$ cat src/rtl/potts_pkg.sv
// Shared types and helpers for the Potts sweep controller.
package potts_pkg;

  localparam int SWEEP_W = 16;

  typedef enum logic [2:0] {
    S_IDLE,
    S_ISSUE,
    S_WAIT,
    S_COMMIT,
    S_SNAP,
    S_DONE
  } state_t;

  // Index width that never collapses to zero bits.
  function automatic int clog2(input int n);
    return (n <= 2) ? 1 : $clog2(n);
  endfunction

endpackage

$ cat src/rtl/potts_state_bank.sv
// Replica spin registers: one bit-write port, two whole-replica read ports.
module potts_state_bank
  import potts_pkg::*;
#(
  parameter int NUM_NODES    = 4,
  parameter int COLOR_BITS   = 2,
  parameter int NUM_REPLICAS = 2,
  localparam int SW = NUM_NODES * COLOR_BITS,
  localparam int RW = clog2(NUM_REPLICAS),
  localparam int IW = clog2(SW)
) (
  input  logic          clk,
  input  logic          rst,
  input  logic          we,
  input  logic [RW-1:0] wr_rep,
  input  logic [IW-1:0] wr_idx,
  input  logic          wr_bit,
  input  logic [RW-1:0] cur_rep,
  output logic [SW-1:0] cur_state,
  input  logic [RW-1:0] snap_rep,
  output logic [SW-1:0] snap_data
);

  logic [SW-1:0] regs_q [NUM_REPLICAS];

  always_ff @(posedge clk) begin
    if (rst) begin
      for (int r = 0; r < NUM_REPLICAS; r++)
        regs_q[r] <= '0;
    end else if (we) begin
      regs_q[wr_rep][wr_idx] <= wr_bit;
    end
  end

  assign cur_state = regs_q[cur_rep];
  assign snap_data = regs_q[snap_rep];

endmodule

$ cat src/rtl/potts_sweep_ctrl.sv
// Potts-model Gibbs sweep sequencer over several replica chains.
// Define POTTS_ENERGY_TRACK_EN to add the per-sweep snap_energy sum.
module potts_sweep_ctrl
  import potts_pkg::*;
#(
  parameter int NUM_NODES    = 4,
  parameter int COLOR_BITS   = 2,
  parameter int NUM_REPLICAS = 2,
  parameter int E_WIDTH      = 8,
  parameter int URAM_AWIDTH  = 12,
  localparam int SW = NUM_NODES * COLOR_BITS,
  localparam int BW = clog2(COLOR_BITS),
  localparam int RW = clog2(NUM_REPLICAS),
  localparam int NW = clog2(NUM_NODES),
  localparam int IW = clog2(SW)
) (
  input  logic                   clk,
  input  logic                   rst,
  input  logic                   start,
  input  logic [SWEEP_W-1:0]     num_sweeps,
  output logic                   mem_req,
  output logic [URAM_AWIDTH-1:0] mem_addr,
  output logic [BW-1:0]          bit_idx,
  output logic [RW-1:0]          rep_idx,
  output logic [SW-1:0]          cur_state,
  input  logic                   upd_valid,
  input  logic                   upd_bit,
  input  logic [E_WIDTH-1:0]     upd_delta,
  output logic                   snap_valid,
  input  logic                   snap_ready,
  output logic [SW-1:0]          snap_data,
  output logic [RW-1:0]          snap_rep,
  output logic [SWEEP_W-1:0]     snap_sweep,
  output logic                   busy,
  output logic                   done
`ifdef POTTS_ENERGY_TRACK_EN
  ,
  output logic signed [E_WIDTH+clog2(SW):0] snap_energy
`endif
);

  state_t state_q, state_d;

  logic [BW-1:0]      bit_q;
  logic [NW-1:0]      node_q;
  logic [RW-1:0]      rep_q;
  logic [SWEEP_W-1:0] sweep_q;
  logic [SWEEP_W-1:0] nsw_q;
  logic               ubit_q;
  logic               we;
  logic [IW-1:0]      wr_idx;
  logic               last_bit;
  logic               last_node;
  logic               last_rep;
  logic               last_sweep;
  logic               hs;

  assign last_bit   = bit_q == BW'(COLOR_BITS - 1);
  assign last_node  = node_q == NW'(NUM_NODES - 1);
  assign last_rep   = rep_q == RW'(NUM_REPLICAS - 1);
  assign last_sweep = sweep_q == nsw_q - SWEEP_W'(1);
  assign hs         = snap_valid && snap_ready;

  always_ff @(posedge clk) begin
    if (rst) state_q <= S_IDLE;
    else     state_q <= state_d;
  end

  always_comb begin
    state_d    = state_q;
    mem_req    = 1'b0;
    snap_valid = 1'b0;
    done       = 1'b0;
    we         = 1'b0;
    unique case (state_q)
      S_IDLE:
        if (start)
          state_d = (num_sweeps == '0) ? S_DONE : S_ISSUE;
      S_ISSUE: begin
        mem_req = 1'b1;
        state_d = S_WAIT;
      end
      S_WAIT:
        if (upd_valid) state_d = S_COMMIT;
      S_COMMIT: begin
        we      = 1'b1;
        state_d = (last_bit && last_node) ? S_SNAP : S_ISSUE;
      end
      S_SNAP: begin
        snap_valid = 1'b1;
        if (snap_ready)
          state_d = (last_rep && last_sweep) ? S_DONE : S_ISSUE;
      end
      S_DONE: begin
        done    = 1'b1;
        state_d = S_IDLE;
      end
      default: state_d = S_IDLE;
    endcase
  end

  always_ff @(posedge clk) begin
    if (rst) begin
      bit_q   <= '0;
      node_q  <= '0;
      rep_q   <= '0;
      sweep_q <= '0;
      nsw_q   <= '0;
      ubit_q  <= 1'b0;
    end else begin
      if (state_q == S_IDLE && start) begin
        nsw_q   <= num_sweeps;
        bit_q   <= '0;
        node_q  <= '0;
        rep_q   <= '0;
        sweep_q <= '0;
      end
      if (state_q == S_WAIT && upd_valid)
        ubit_q <= upd_bit;
      // Node advances only when the colour bit wraps.
      if (we) begin
        if (last_bit) begin
          bit_q  <= '0;
          node_q <= last_node ? '0 : node_q + NW'(1);
        end else begin
          bit_q <= bit_q + BW'(1);
        end
      end
      if (hs) begin
        rep_q <= last_rep ? '0 : rep_q + RW'(1);
        if (last_rep) sweep_q <= sweep_q + SWEEP_W'(1);
      end
    end
  end

  assign wr_idx     = IW'(int'(node_q) * COLOR_BITS + int'(bit_q));
  assign busy       = state_q != S_IDLE;
  assign mem_addr   = URAM_AWIDTH'(node_q);
  assign bit_idx    = bit_q;
  assign rep_idx    = rep_q;
  assign snap_rep   = rep_q;
  assign snap_sweep = sweep_q;

`ifdef POTTS_ENERGY_TRACK_EN
  localparam int EAW = E_WIDTH + clog2(SW) + 1;
  logic signed [EAW-1:0] acc_q;

  always_ff @(posedge clk) begin
    if (rst || hs)
      acc_q <= '0;
    else if (state_q == S_WAIT && upd_valid)
      acc_q <= acc_q + {{(EAW-E_WIDTH){upd_delta[E_WIDTH-1]}}, upd_delta};
  end

  assign snap_energy = acc_q;
`else
  logic unused_delta;
  assign unused_delta = ^upd_delta;
`endif

  potts_state_bank #(
    .NUM_NODES    (NUM_NODES),
    .COLOR_BITS   (COLOR_BITS),
    .NUM_REPLICAS (NUM_REPLICAS)
  ) u_bank (
    .clk       (clk),
    .rst       (rst),
    .we        (we),
    .wr_rep    (rep_q),
    .wr_idx    (wr_idx),
    .wr_bit    (ubit_q),
    .cur_rep   (rep_q),
    .cur_state (cur_state),
    .snap_rep  (rep_q),
    .snap_data (snap_data)
  );

endmodule

$ cat config.mk
export PLATFORM = asap7
export DESIGN_NAME = potts_sweep_ctrl
export DESIGN_NICKNAME = d
export VERILOG_FILES = /design/src/rtl/potts_pkg.sv /design/src/rtl/potts_state_bank.sv /design/src/rtl/potts_sweep_ctrl.sv
export SDC_FILE = /design/constraint.sdc
export NUM_CORES = 1
export LEC_CHECK = 0
export BUFFER_PORTS_ARGS = -buffer_cell BUFx3_ASAP7_75t_R
export CAP_MARGIN = 20
export CORE_MARGIN = 0.75
export CORE_UTILIZATION = 54
export CORNER = TC
export DETAILED_ROUTE_END_ITERATION = 8
export HOLD_SLACK_MARGIN = 10.0
export PLACE_DENSITY = 0.83
export SKIP_CTS_REPAIR_TIMING = 1
export SLEW_MARGIN = 20
export SYNTH_ARGS = -nofsm -noshare
export SYNTH_HDL_FRONTEND = slang
export SYNTH_SLANG_ARGS = --single-unit
export TNS_END_PERCENT = 100
$ cat constraint.sdc
# times in ps, capacitances in fF
create_clock -name clk -period 325 [get_ports clk]
set_input_delay 32.5 -clock clk [delete_from_list [all_inputs] [get_ports clk]]
set_output_delay 32.5 -clock clk [all_outputs]
set_load 10 [all_outputs]
Word level (Yosys, flattened, before mapping)

Memories as Yosys holds them, arrays and structs flattened. A register that Yosys moved wholly into a read port is not among the register bits.
Index checks and enable logic that the tools add are counted.

$add $sub $neg: 6
$lt $le $gt $ge: 2
Equal/unequal tests: 10
Muxes and demuxes: 35
Reductions and logical operators: 13

Operators with widths:

| kind                                                                         | count |
|---|---|
| 16-bit two-way mux                                                           | 3 |
| 8-bit two-way mux                                                            | 3 |
| 3-bit two-way mux                                                            | 6 |
| 1-bit two-way mux                                                            | 17 |
| 16-bit by 1-bit adder with 16-bit output, second input constant              | 1 |
| 16-bit == test                                                               | 1 |
| 16-bit logical NOT                                                           | 1 |
| 16-bit by 1-bit subtractor with 16-bit output, second input constant         | 1 |
| 3-bit case mux with 5 select lines                                           | 1 |
| 2-bit two-way mux                                                            | 4 |
| 8-bit OR reduction                                                           | 1 |
| 3-bit by 2-bit == test with 1-bit output, second input constant              | 2 |
| 3-bit == test, second input constant                                         | 2 |
| 1-bit logical AND                                                            | 6 |
| 2-bit != test, second input constant                                         | 3 |
| 3-bit by 4-bit less-than comparator with 1-bit output, second input constant | 1 |
| 2-bit nonzero test                                                           | 2 |
| 3-bit by 1-bit adder with 3-bit output                                       | 1 |
| 1-bit demux with 3-bit select                                                | 1 |
| 3-bit by 1-bit == test with 1-bit output, second input constant              | 1 |
| 3-bit by 1-bit >= comparator with 1-bit output, second input constant        | 1 |
| 3-bit logical NOT                                                            | 1 |
| 3-bit AND reduction                                                          | 1 |
| 3-bit nonzero test                                                           | 1 |
| 3 further kinds                                                              | 4 |

Flip-flop bits (word level): 40
Memory bits (writable): 16
Bits of input ports: 30
Output and inout bits: 51
Word-level logic and storage cells: 74
Memories kept: 1

Memory list:

| memory        | depth | width | rd ports | clocked after Yosys merged registers in | wr ports | line                   | RTL |
|---|---|---|---|---|---|---|---|
| u_bank.regs_q | 2     | 8     | 1        | 1                                       | 2        | potts_state_bank.sv:24 | `logic [SW-1:0] regs_q [NUM_REPLICAS];` |

Longest topological paths before layout

Gate-level depths: netlist of run 1.

Word-level depth: 8
Gate-level depth with buffers: 8
Depth with buffers taken out: 6

Modules after synthesis

A second synthesis of run 1 with hierarchy kept.

Cells, all modules: 446
Area, all modules: 53.159 µm²

Modules (own cells, without submodules):

| module           | instances | cells an instance | area an instance (µm²) | seq. area each (µm²) |
|---|---|---|---|---|
| potts_sweep_ctrl | 1         | 312               | 37.369                 | 11.664 |
| potts_state_bank | 1         | 134               | 15.790                 | 4.666 |

Worst setup path after synthesis of run 1

OpenSTA, ideal clock, no wires.

Path type: register to register
Start: reg nsw_q[1]
End: reg state_q[2]
Setup time: 20.8 ps
Arrival: 292.5 ps
Required time: 304.2 ps
Path slack: 11.7 ps
Cell stages (with the launch flop): 8
Buffers on the path: 1
Clock period less this slack: 313.3 ps
Path through: DFFHQNx1 -> BUFx2 -> AND4x1 -> AND4x1 -> XNOR2x2 -> OR4x1 -> OR5x1 -> AOI21x1

Word-level cells in the longest chain between the ends: 6

RTL lines:

| what                                          | line                    | RTL |
|---|---|---|
| from (decl)                                   | potts_sweep_ctrl.sv:48  | `logic [SWEEP_W-1:0] nsw_q;` |
| from (signal assigned)                        | potts_sweep_ctrl.sv:112 | `nsw_q <= num_sweeps;` |
| 16-bit by 1-bit subtractor with 16-bit output | potts_sweep_ctrl.sv:61  | `assign last_sweep = sweep_q == nsw_q - SWEEP_W'(1);` |
| 16-bit == test                                | potts_sweep_ctrl.sv:61  |  |
| 1-bit logical AND                             | potts_sweep_ctrl.sv:92  | `state_d = (last_rep && last_sweep) ? S_DONE : S_ISSUE;` |
| 3-bit two-way mux                             | potts_sweep_ctrl.sv:92  |  |
| 3-bit two-way mux                             | potts_sweep_ctrl.sv:91  | `if (snap_ready)` |
| 3-bit case mux with 5 select lines            | potts_sweep_ctrl.sv:75  | `unique case (state_q)` |
| to (signal assigned)                          | potts_sweep_ctrl.sv:66  | `else state_q <= state_d;` |
| to (decl)                                     | potts_sweep_ctrl.sv:42  | `state_t state_q, state_d;` |

Every way passes these cells. The select of a mux whose other input is x is not followed.
A chain may end at the register's enable or synchronous reset.

Worst setup path in the final report of run 1

Start: reg sweep_q[5] (netlist: snap_sweep[5])
End: reg sweep_q[12] (netlist: snap_sweep[12])

Word-level cells in the longest chain between the ends: 3

RTL lines:

| what                                     | line                    | RTL |
|---|---|---|
| from (decl)                              | potts_sweep_ctrl.sv:47  | `logic [SWEEP_W-1:0] sweep_q;` |
| from (signal assigned)                   | potts_sweep_ctrl.sv:131 | `if (last_rep) sweep_q <= sweep_q + SWEEP_W'(1);` |
| 16-bit by 1-bit adder with 16-bit output | potts_sweep_ctrl.sv:131 |  |
| 16-bit two-way mux                       | potts_sweep_ctrl.sv:131 |  |
| 16-bit two-way mux                       | potts_sweep_ctrl.sv:129 | `if (hs) begin` |

Every way passes these cells.

==> results of run 1 <==
-- layout make-up --
class | instances | area (sq um)
fillers | 474 | 31.3
multi-input cells | 276 | 29.1
flip-flops and latches | 57 | 16.6
repair buffers | 104 | 8.88
inverters | 47 | 2.06
well taps | 70 | 2.04
clock buffers | 12 | 1.09
tie cells | 10 | 0.437
clock inverters | 4 | 0.292
-- worst max-delay path, delay by kind of cell, from the launching register on --
family	cells	cell delay, ps
AO/OA/AOI/OAI	2	70
AND/OR/NAND/NOR	3	159
flip-flops	1	76
-- worst max-delay path by stage --
stage               slack (ps)                   endpoint                      from
finish                      16  snap_sweep[12]$_SDFF_PP0_  snap_sweep[5]$_SDFF_PP0_
global route                 8    state_q[2]$_SDFFE_PP0P_     nsw_q[4]$_SDFFE_PP0P_
CTS                         18    state_q[2]$_SDFFE_PP0P_     nsw_q[4]$_SDFFE_PP0P_
detailed placement          16    state_q[2]$_SDFFE_PP0P_     nsw_q[4]$_SDFFE_PP0P_
floorplan                   12    state_q[2]$_SDFFE_PP0P_     nsw_q[1]$_SDFFE_PP0P_
global placement            19    state_q[2]$_SDFFE_PP0P_     nsw_q[0]$_SDFFE_PP0P_
-- logic make-up after synthesis --
family / synth area share
AO/OA/AOI/OAI: 0.163
flip-flops: 0.325
XOR/XNOR: 0.0658
buffers and inverters: 0.106
other: 0.000854
AND/OR/NAND/NOR: 0.340
-- cells in the mapped netlist, drive strengths merged --
cell,count
BUF,45
NAND2,34
AOI21,5
OR2,10
OA211,24
OR5,7
OR4,24
NOR2,21
NAND3,5
DFFHQN,57
NOR3,1
AND2,15
AO221,1
AOI211,5
AND3,33
INV,47
OA22,1
AO21,7
AND5,3
XNOR2,16
OAI21,8
OR3,20
AND4,10
OA21,18
AO32,1
TIELO,1
AOI22,2
XOR2,5
-- power groups by stage --
| stage | Clock (W) | Combinational, W | Sequential [W] |
|---|---|---|---|
| after floorplan | 0 | 0.000412 | 0.000296 |
| after global placement | 0 | 0.000475 | 0.000299 |
| after detailed placement | 0 | 0.000481 | 0.000300 |
| after CTS | 0.000138 | 0.000482 | 0.000290 |
| after global routing | 0.000146 | 0.000506 | 0.000292 |
| final | 0.000139 | 0.000486 | 0.000290 |
-- flip-flops by register name, indices dropped and copies added (netlist names), named ones only --
register,cells
rep_idx,1
state_q,3
ubit_q,1
bit_idx,1
nsw_q,16
u_bank.regs_q,16
node_q,2
snap_sweep,16
-- cells in the final DEF, fill, tap and decap left out, types with 20 or more instances in the layout --
master | Yosys | layout
OA211x2 | 24 | 24
OR4x1 | 24 | 24
INVx1 | 47 | 47
OR3x1 | 20 | 20
AND3x1 | 33 | 33
NAND2x1 | 33 | 33
DFFHQNx1 | 57 | 57
BUFx2 | 42 | 28
NOR2x1 | 21 | 21
BUFx3 | 2 | 84
-- routing by layer --
layer	up-vias	part of all wire
M2	2112	0.37
M7	-	0
M5	0	0.030
M1	1601	-
M4	44	0.10
M6	0	0
M3	247	0.50
-- per-stage QoR --
step	instances	util	total power, W	hold slack (ps)
finish	580	0.659	0.000915	14.4
CTS	561	0.644	0.000910	-7.16
global placement	545	0.629	0.000775	58.3
global route	580	0.659	0.000944	10.8
floorplan	435	-	0.000709	44.0
detailed placement	545	0.629	0.000781	59.5
==> metrics.cfg, run 1 <==
[min_path]
holdCritPathClass=primary input to flop
whs_endpoint=nsw_q[11]$_SDFFE_PP0P_
hold_start=num_sweeps[11]
holdPathStages=3

[power_and_ir_drop]
switching_power_w=0.000379
power_density_nw_per_um2=15100
p_seq_frac=0.317
intPower_w=0.000535
clockPowerShare=0.152
p_comb_frac=0.531
switching_share=0.415
p_leak_nw=59.3
ir_drop_mv=4.98

[routing]
via_count=4004
antenna_left=0
m2Wirelength_microns=374
post_drt_wl_per_cell_microns=1.76
firstDrtPassIters=4
m3_wirelength_microns=510
drc=0
wl_m4_microns=102
viasPerCell=6.90
drt_iter0_markers=108
routed_wl_mm=1.02

[timing]
finClkSkew_ps=6.31
hold_viol=0
postLayoutSetupSlackWorst_ps=16.1
tns_ps=0
fin_crit_sh=0.950
period_minus_slack_ps=309
worst_pin_slew_ps=140
fmax_ghz=3.24
slew_violations=0
setup-violations-final=0
max_slew_margin=0.563
rsz0062_at_grt=false

[final_layout]
design_area_sq_um=60.5
nets=535
area_delta_synth_final_pct=18.2
drive_gt1_frac=0.412
antenna_cells=0

[worst_setup_path]
end_kind=flop
rrSetupSlack_ps=16
crit_path_max_incr_delay_ps=76
r2r_cells=5
crit_type=flop to flop
cp_data_required_time_ps=386
worst-path-max-fanout=6
path_common_cell=OR5x1
reg2reg_to=snap_sweep[12]$_SDFF_PP0_
arrival_ps=370
crit_path_start_kind=flop
r2r_start=snap_sweep[5]$_SDFF_PP0_
crit_chain=OR5x1 -> OR5x1 -> OA211x2 -> AO21x1 -> AND2x4
cp_slowest_cell=DFFHQNx1

[synth]
synth_top_cell_area_share=0.325
yosysTopAreaCell=DFFHQNx1
synth-seq-cells=57
syn_area_sq_um=51.2
synth.distinct_cells=32
synth_cells=426
ys_seq_area_frac=0.325
synth_area_leaders=DFFHQNx1 (32%), BUFx2 (6.0%), AND3x1 (5.6%), NAND2x1 (5.6%), OA211x2 (5.5%)
avgSynthCellArea_sq_um=0.120
ys_warn_count=1

[cts]
root_buffer=BUFx2
path_clk_slew_ps=31
htreeDepth=3
worstSkewPairLatency_ps=63
clock-sinks=57
clk_path_buf_depth=2
numCtsBuffers=9
cts_tree=done

[run_status]
status=finished, final reports clean

[die]
pin_count=81
dieArea_sq_um=126
row_count=35
die_y_microns=11.2
initial_core_util=0.558
core_sq_um=91.9
die_x_microns=11.2

[global_routing]
grtUsagem4=0.0268
grt_pass1_wl_mm=1.58
grt_pass1_vias=3652
m3_usage=0.203
grt_overflow=0
top_usage_layer=M2
grt_use_total=0.0976
grt_max_degree=39
use_m2=0.214

[placement]
pre_cts_slack_ps=15.9
place_area_sq_um=57.8
dp_hpwl_microns=764
place_congestion=0.575
portBuffers=62

[run]
max_cap_violations=0

Note: power is estimated with default switching activity, not from simulation.
==> run 2: changes to the inputs <==
Settings changed: PLACE_DENSITY 0.83 to 0.76.
==> run 2 against run 1 <==
Effect of this change:
- sequential power about the same
- register-to-register slack lost 2 ps
- final area increased by 3.0%
- worst setup slack worse by 1.8 ps
- first-iteration DRC count fell by 8.3%
- die area unchanged
- sequential cell count unchanged
- via count fell by 0.22%
- final cell count rose by 1.7%
==> metrics.cfg, run 2 (synthesized netlist as in run 1, its figures left out) <==
[run_status]
status=finished, final reports clean

[cts]
root_buffer=BUFx2
clk_path_buf_depth=2
numCtsBuffers=9
cts_tree=done
clock-sinks=57
worstSkewPairLatency_ps=63
htreeDepth=3
path_clk_slew_ps=31

[routing]
via_count=3995
drt_iter0_markers=99
wl_m4_microns=87
firstDrtPassIters=4
viasPerCell=6.77
antenna_left=0
routed_wl_microns=998
m2Wirelength_microns=369
post_drt_wl_per_cell_microns=1.69
m3_wirelength_microns=508
drc=0

[power_and_ir_drop]
p_leak_nw=62.1
ir_drop_mv=5.90
power_density_nw_per_um2=16100

[final_layout]
antenna_cells=0
finalNonFillerCells=590
area_delta_synth_final_pct=21.7
nets=545
drive_gt1_frac=0.423
final_common_cell=BUFx3
final_cell_mix=BUFx3 (87), DFFHQNx1 (57), INVx1 (47)
fillers=466

[global_routing]
grt_overflow=0
grt_use_total=0.0962
grt_max_degree=31
grt_pass1_vias=3592
grt_pass1_wl_mm=1.56

[worst_setup_path]
r2r_cells=7
cp_data_required_time_ps=373
end_kind=flop
rrSetupSlack_ps=14
arrival_ps=359
worst-path-max-fanout=6
r2r_start=nsw_q[4]$_SDFFE_PP0P_
reg2reg_to=state_q[2]$_SDFFE_PP0P_
crit_path_start_kind=flop
crit_type=flop to flop

[timing]
tns_ps=0
period_minus_slack_ps=311
fmax_ghz=3.22
slew_violations=0
fin_crit_sh=0.956
finClkSkew_ps=5.31
max_slew_margin=0.555
setup-violations-final=0
rsz0062_at_grt=false
worst_pin_slew_ps=142
hold_viol=0

[die]
die_x_microns=11.2
dieArea_sq_um=126
die_y_microns=11.2
initial_core_util=0.558
pin_count=81
core_sq_um=91.9
row_count=35

[min_path]
holdCritPathClass=primary input to flop
hold_start=upd_valid
holdPathStages=3
whs_endpoint=ubit_q$_SDFFE_PP0P_

[placement]
dp_hpwl_microns=751
portBuffers=62
numPlacedInstances=548
place_congestion=0.567

[run]
max_cap_violations=0

## run 2: worst max-delay path by stage
stage | endpoint | slack [ps] | startpoint
6_report | state_q[2]$_SDFFE_PP0P_ | 14 | nsw_q[4]$_SDFFE_PP0P_
5_1_grt | state_q[2]$_SDFFE_PP0P_ | 7 | nsw_q[4]$_SDFFE_PP0P_
4_1_cts | state_q[2]$_SDFFE_PP0P_ | 15 | nsw_q[4]$_SDFFE_PP0P_
3_5_place_dp | state_q[2]$_SDFFE_PP0P_ | 16 | nsw_q[4]$_SDFFE_PP0P_
3_3_place_gp | state_q[2]$_SDFFE_PP0P_ | 19 | nsw_q[4]$_SDFFE_PP0P_
2_1_floorplan | state_q[2]$_SDFFE_PP0P_ | 12 | nsw_q[1]$_SDFFE_PP0P_
## run 2: power breakdown
group / switching, W / internal [W]
Sequential: 0.0000293 / 0.000259
Clock: 0.0000809 / 0.000143
Combinational: 0.000269 / 0.000224
Total: 0.000379 / 0.000626
## run 2: routing by layer
metal	share of wire	GRT usage	vias to the layer above
M7	0	0	-
M6	0	0	0
M5	0.033	0.0359	0
M4	0.087	0.0252	42
M3	0.51	0.201	225
M2	0.37	0.205	2107
M1	-	-	1621
## run 2: final cells by class
cell class                      instances  area (sq um)  share of cell area
Sequential cell                        57          16.6               0.267
Multi-Input combinational cell        276          29.1               0.467
Timing Repair Buffer                  114          9.65               0.155
Tie cell                               10         0.437             0.00702
Tap cell                               70          2.04              0.0327
Inverter                               47          2.06              0.0330
Clock buffer                           16          2.42              0.0388
## run 2: metrics by stage
stage | total power [W] | util | setup slack, ps | hold WS, ps | instance area (sq um)
2_1_floorplan | 0.000709 | - | 11.7 | 44.0 | 51.6
3_3_place_gp | 0.000780 | 0.632 | 18.9 | 58.3 | 58.0
3_5_place_dp | 0.000783 | 0.632 | 15.9 | 58.7 | 58.0
4_1_cts | 0.00100 | 0.658 | 15.0 | -9.00 | 60.4
5_1_grt | 0.00103 | 0.679 | 7.11 | 10.1 | 62.3
6_report | 0.00100 | 0.679 | 14.3 | 13.7 | 62.3
## run 2: worst max-delay path: stages, from the launching register on
cell and delay, ps:
DFFHQNx1 68, AND4x1 52, BUFx3 29, AND5x1 52
NAND2x1 13, AND4x1 20, OR5x1 49, AOI21x1 14
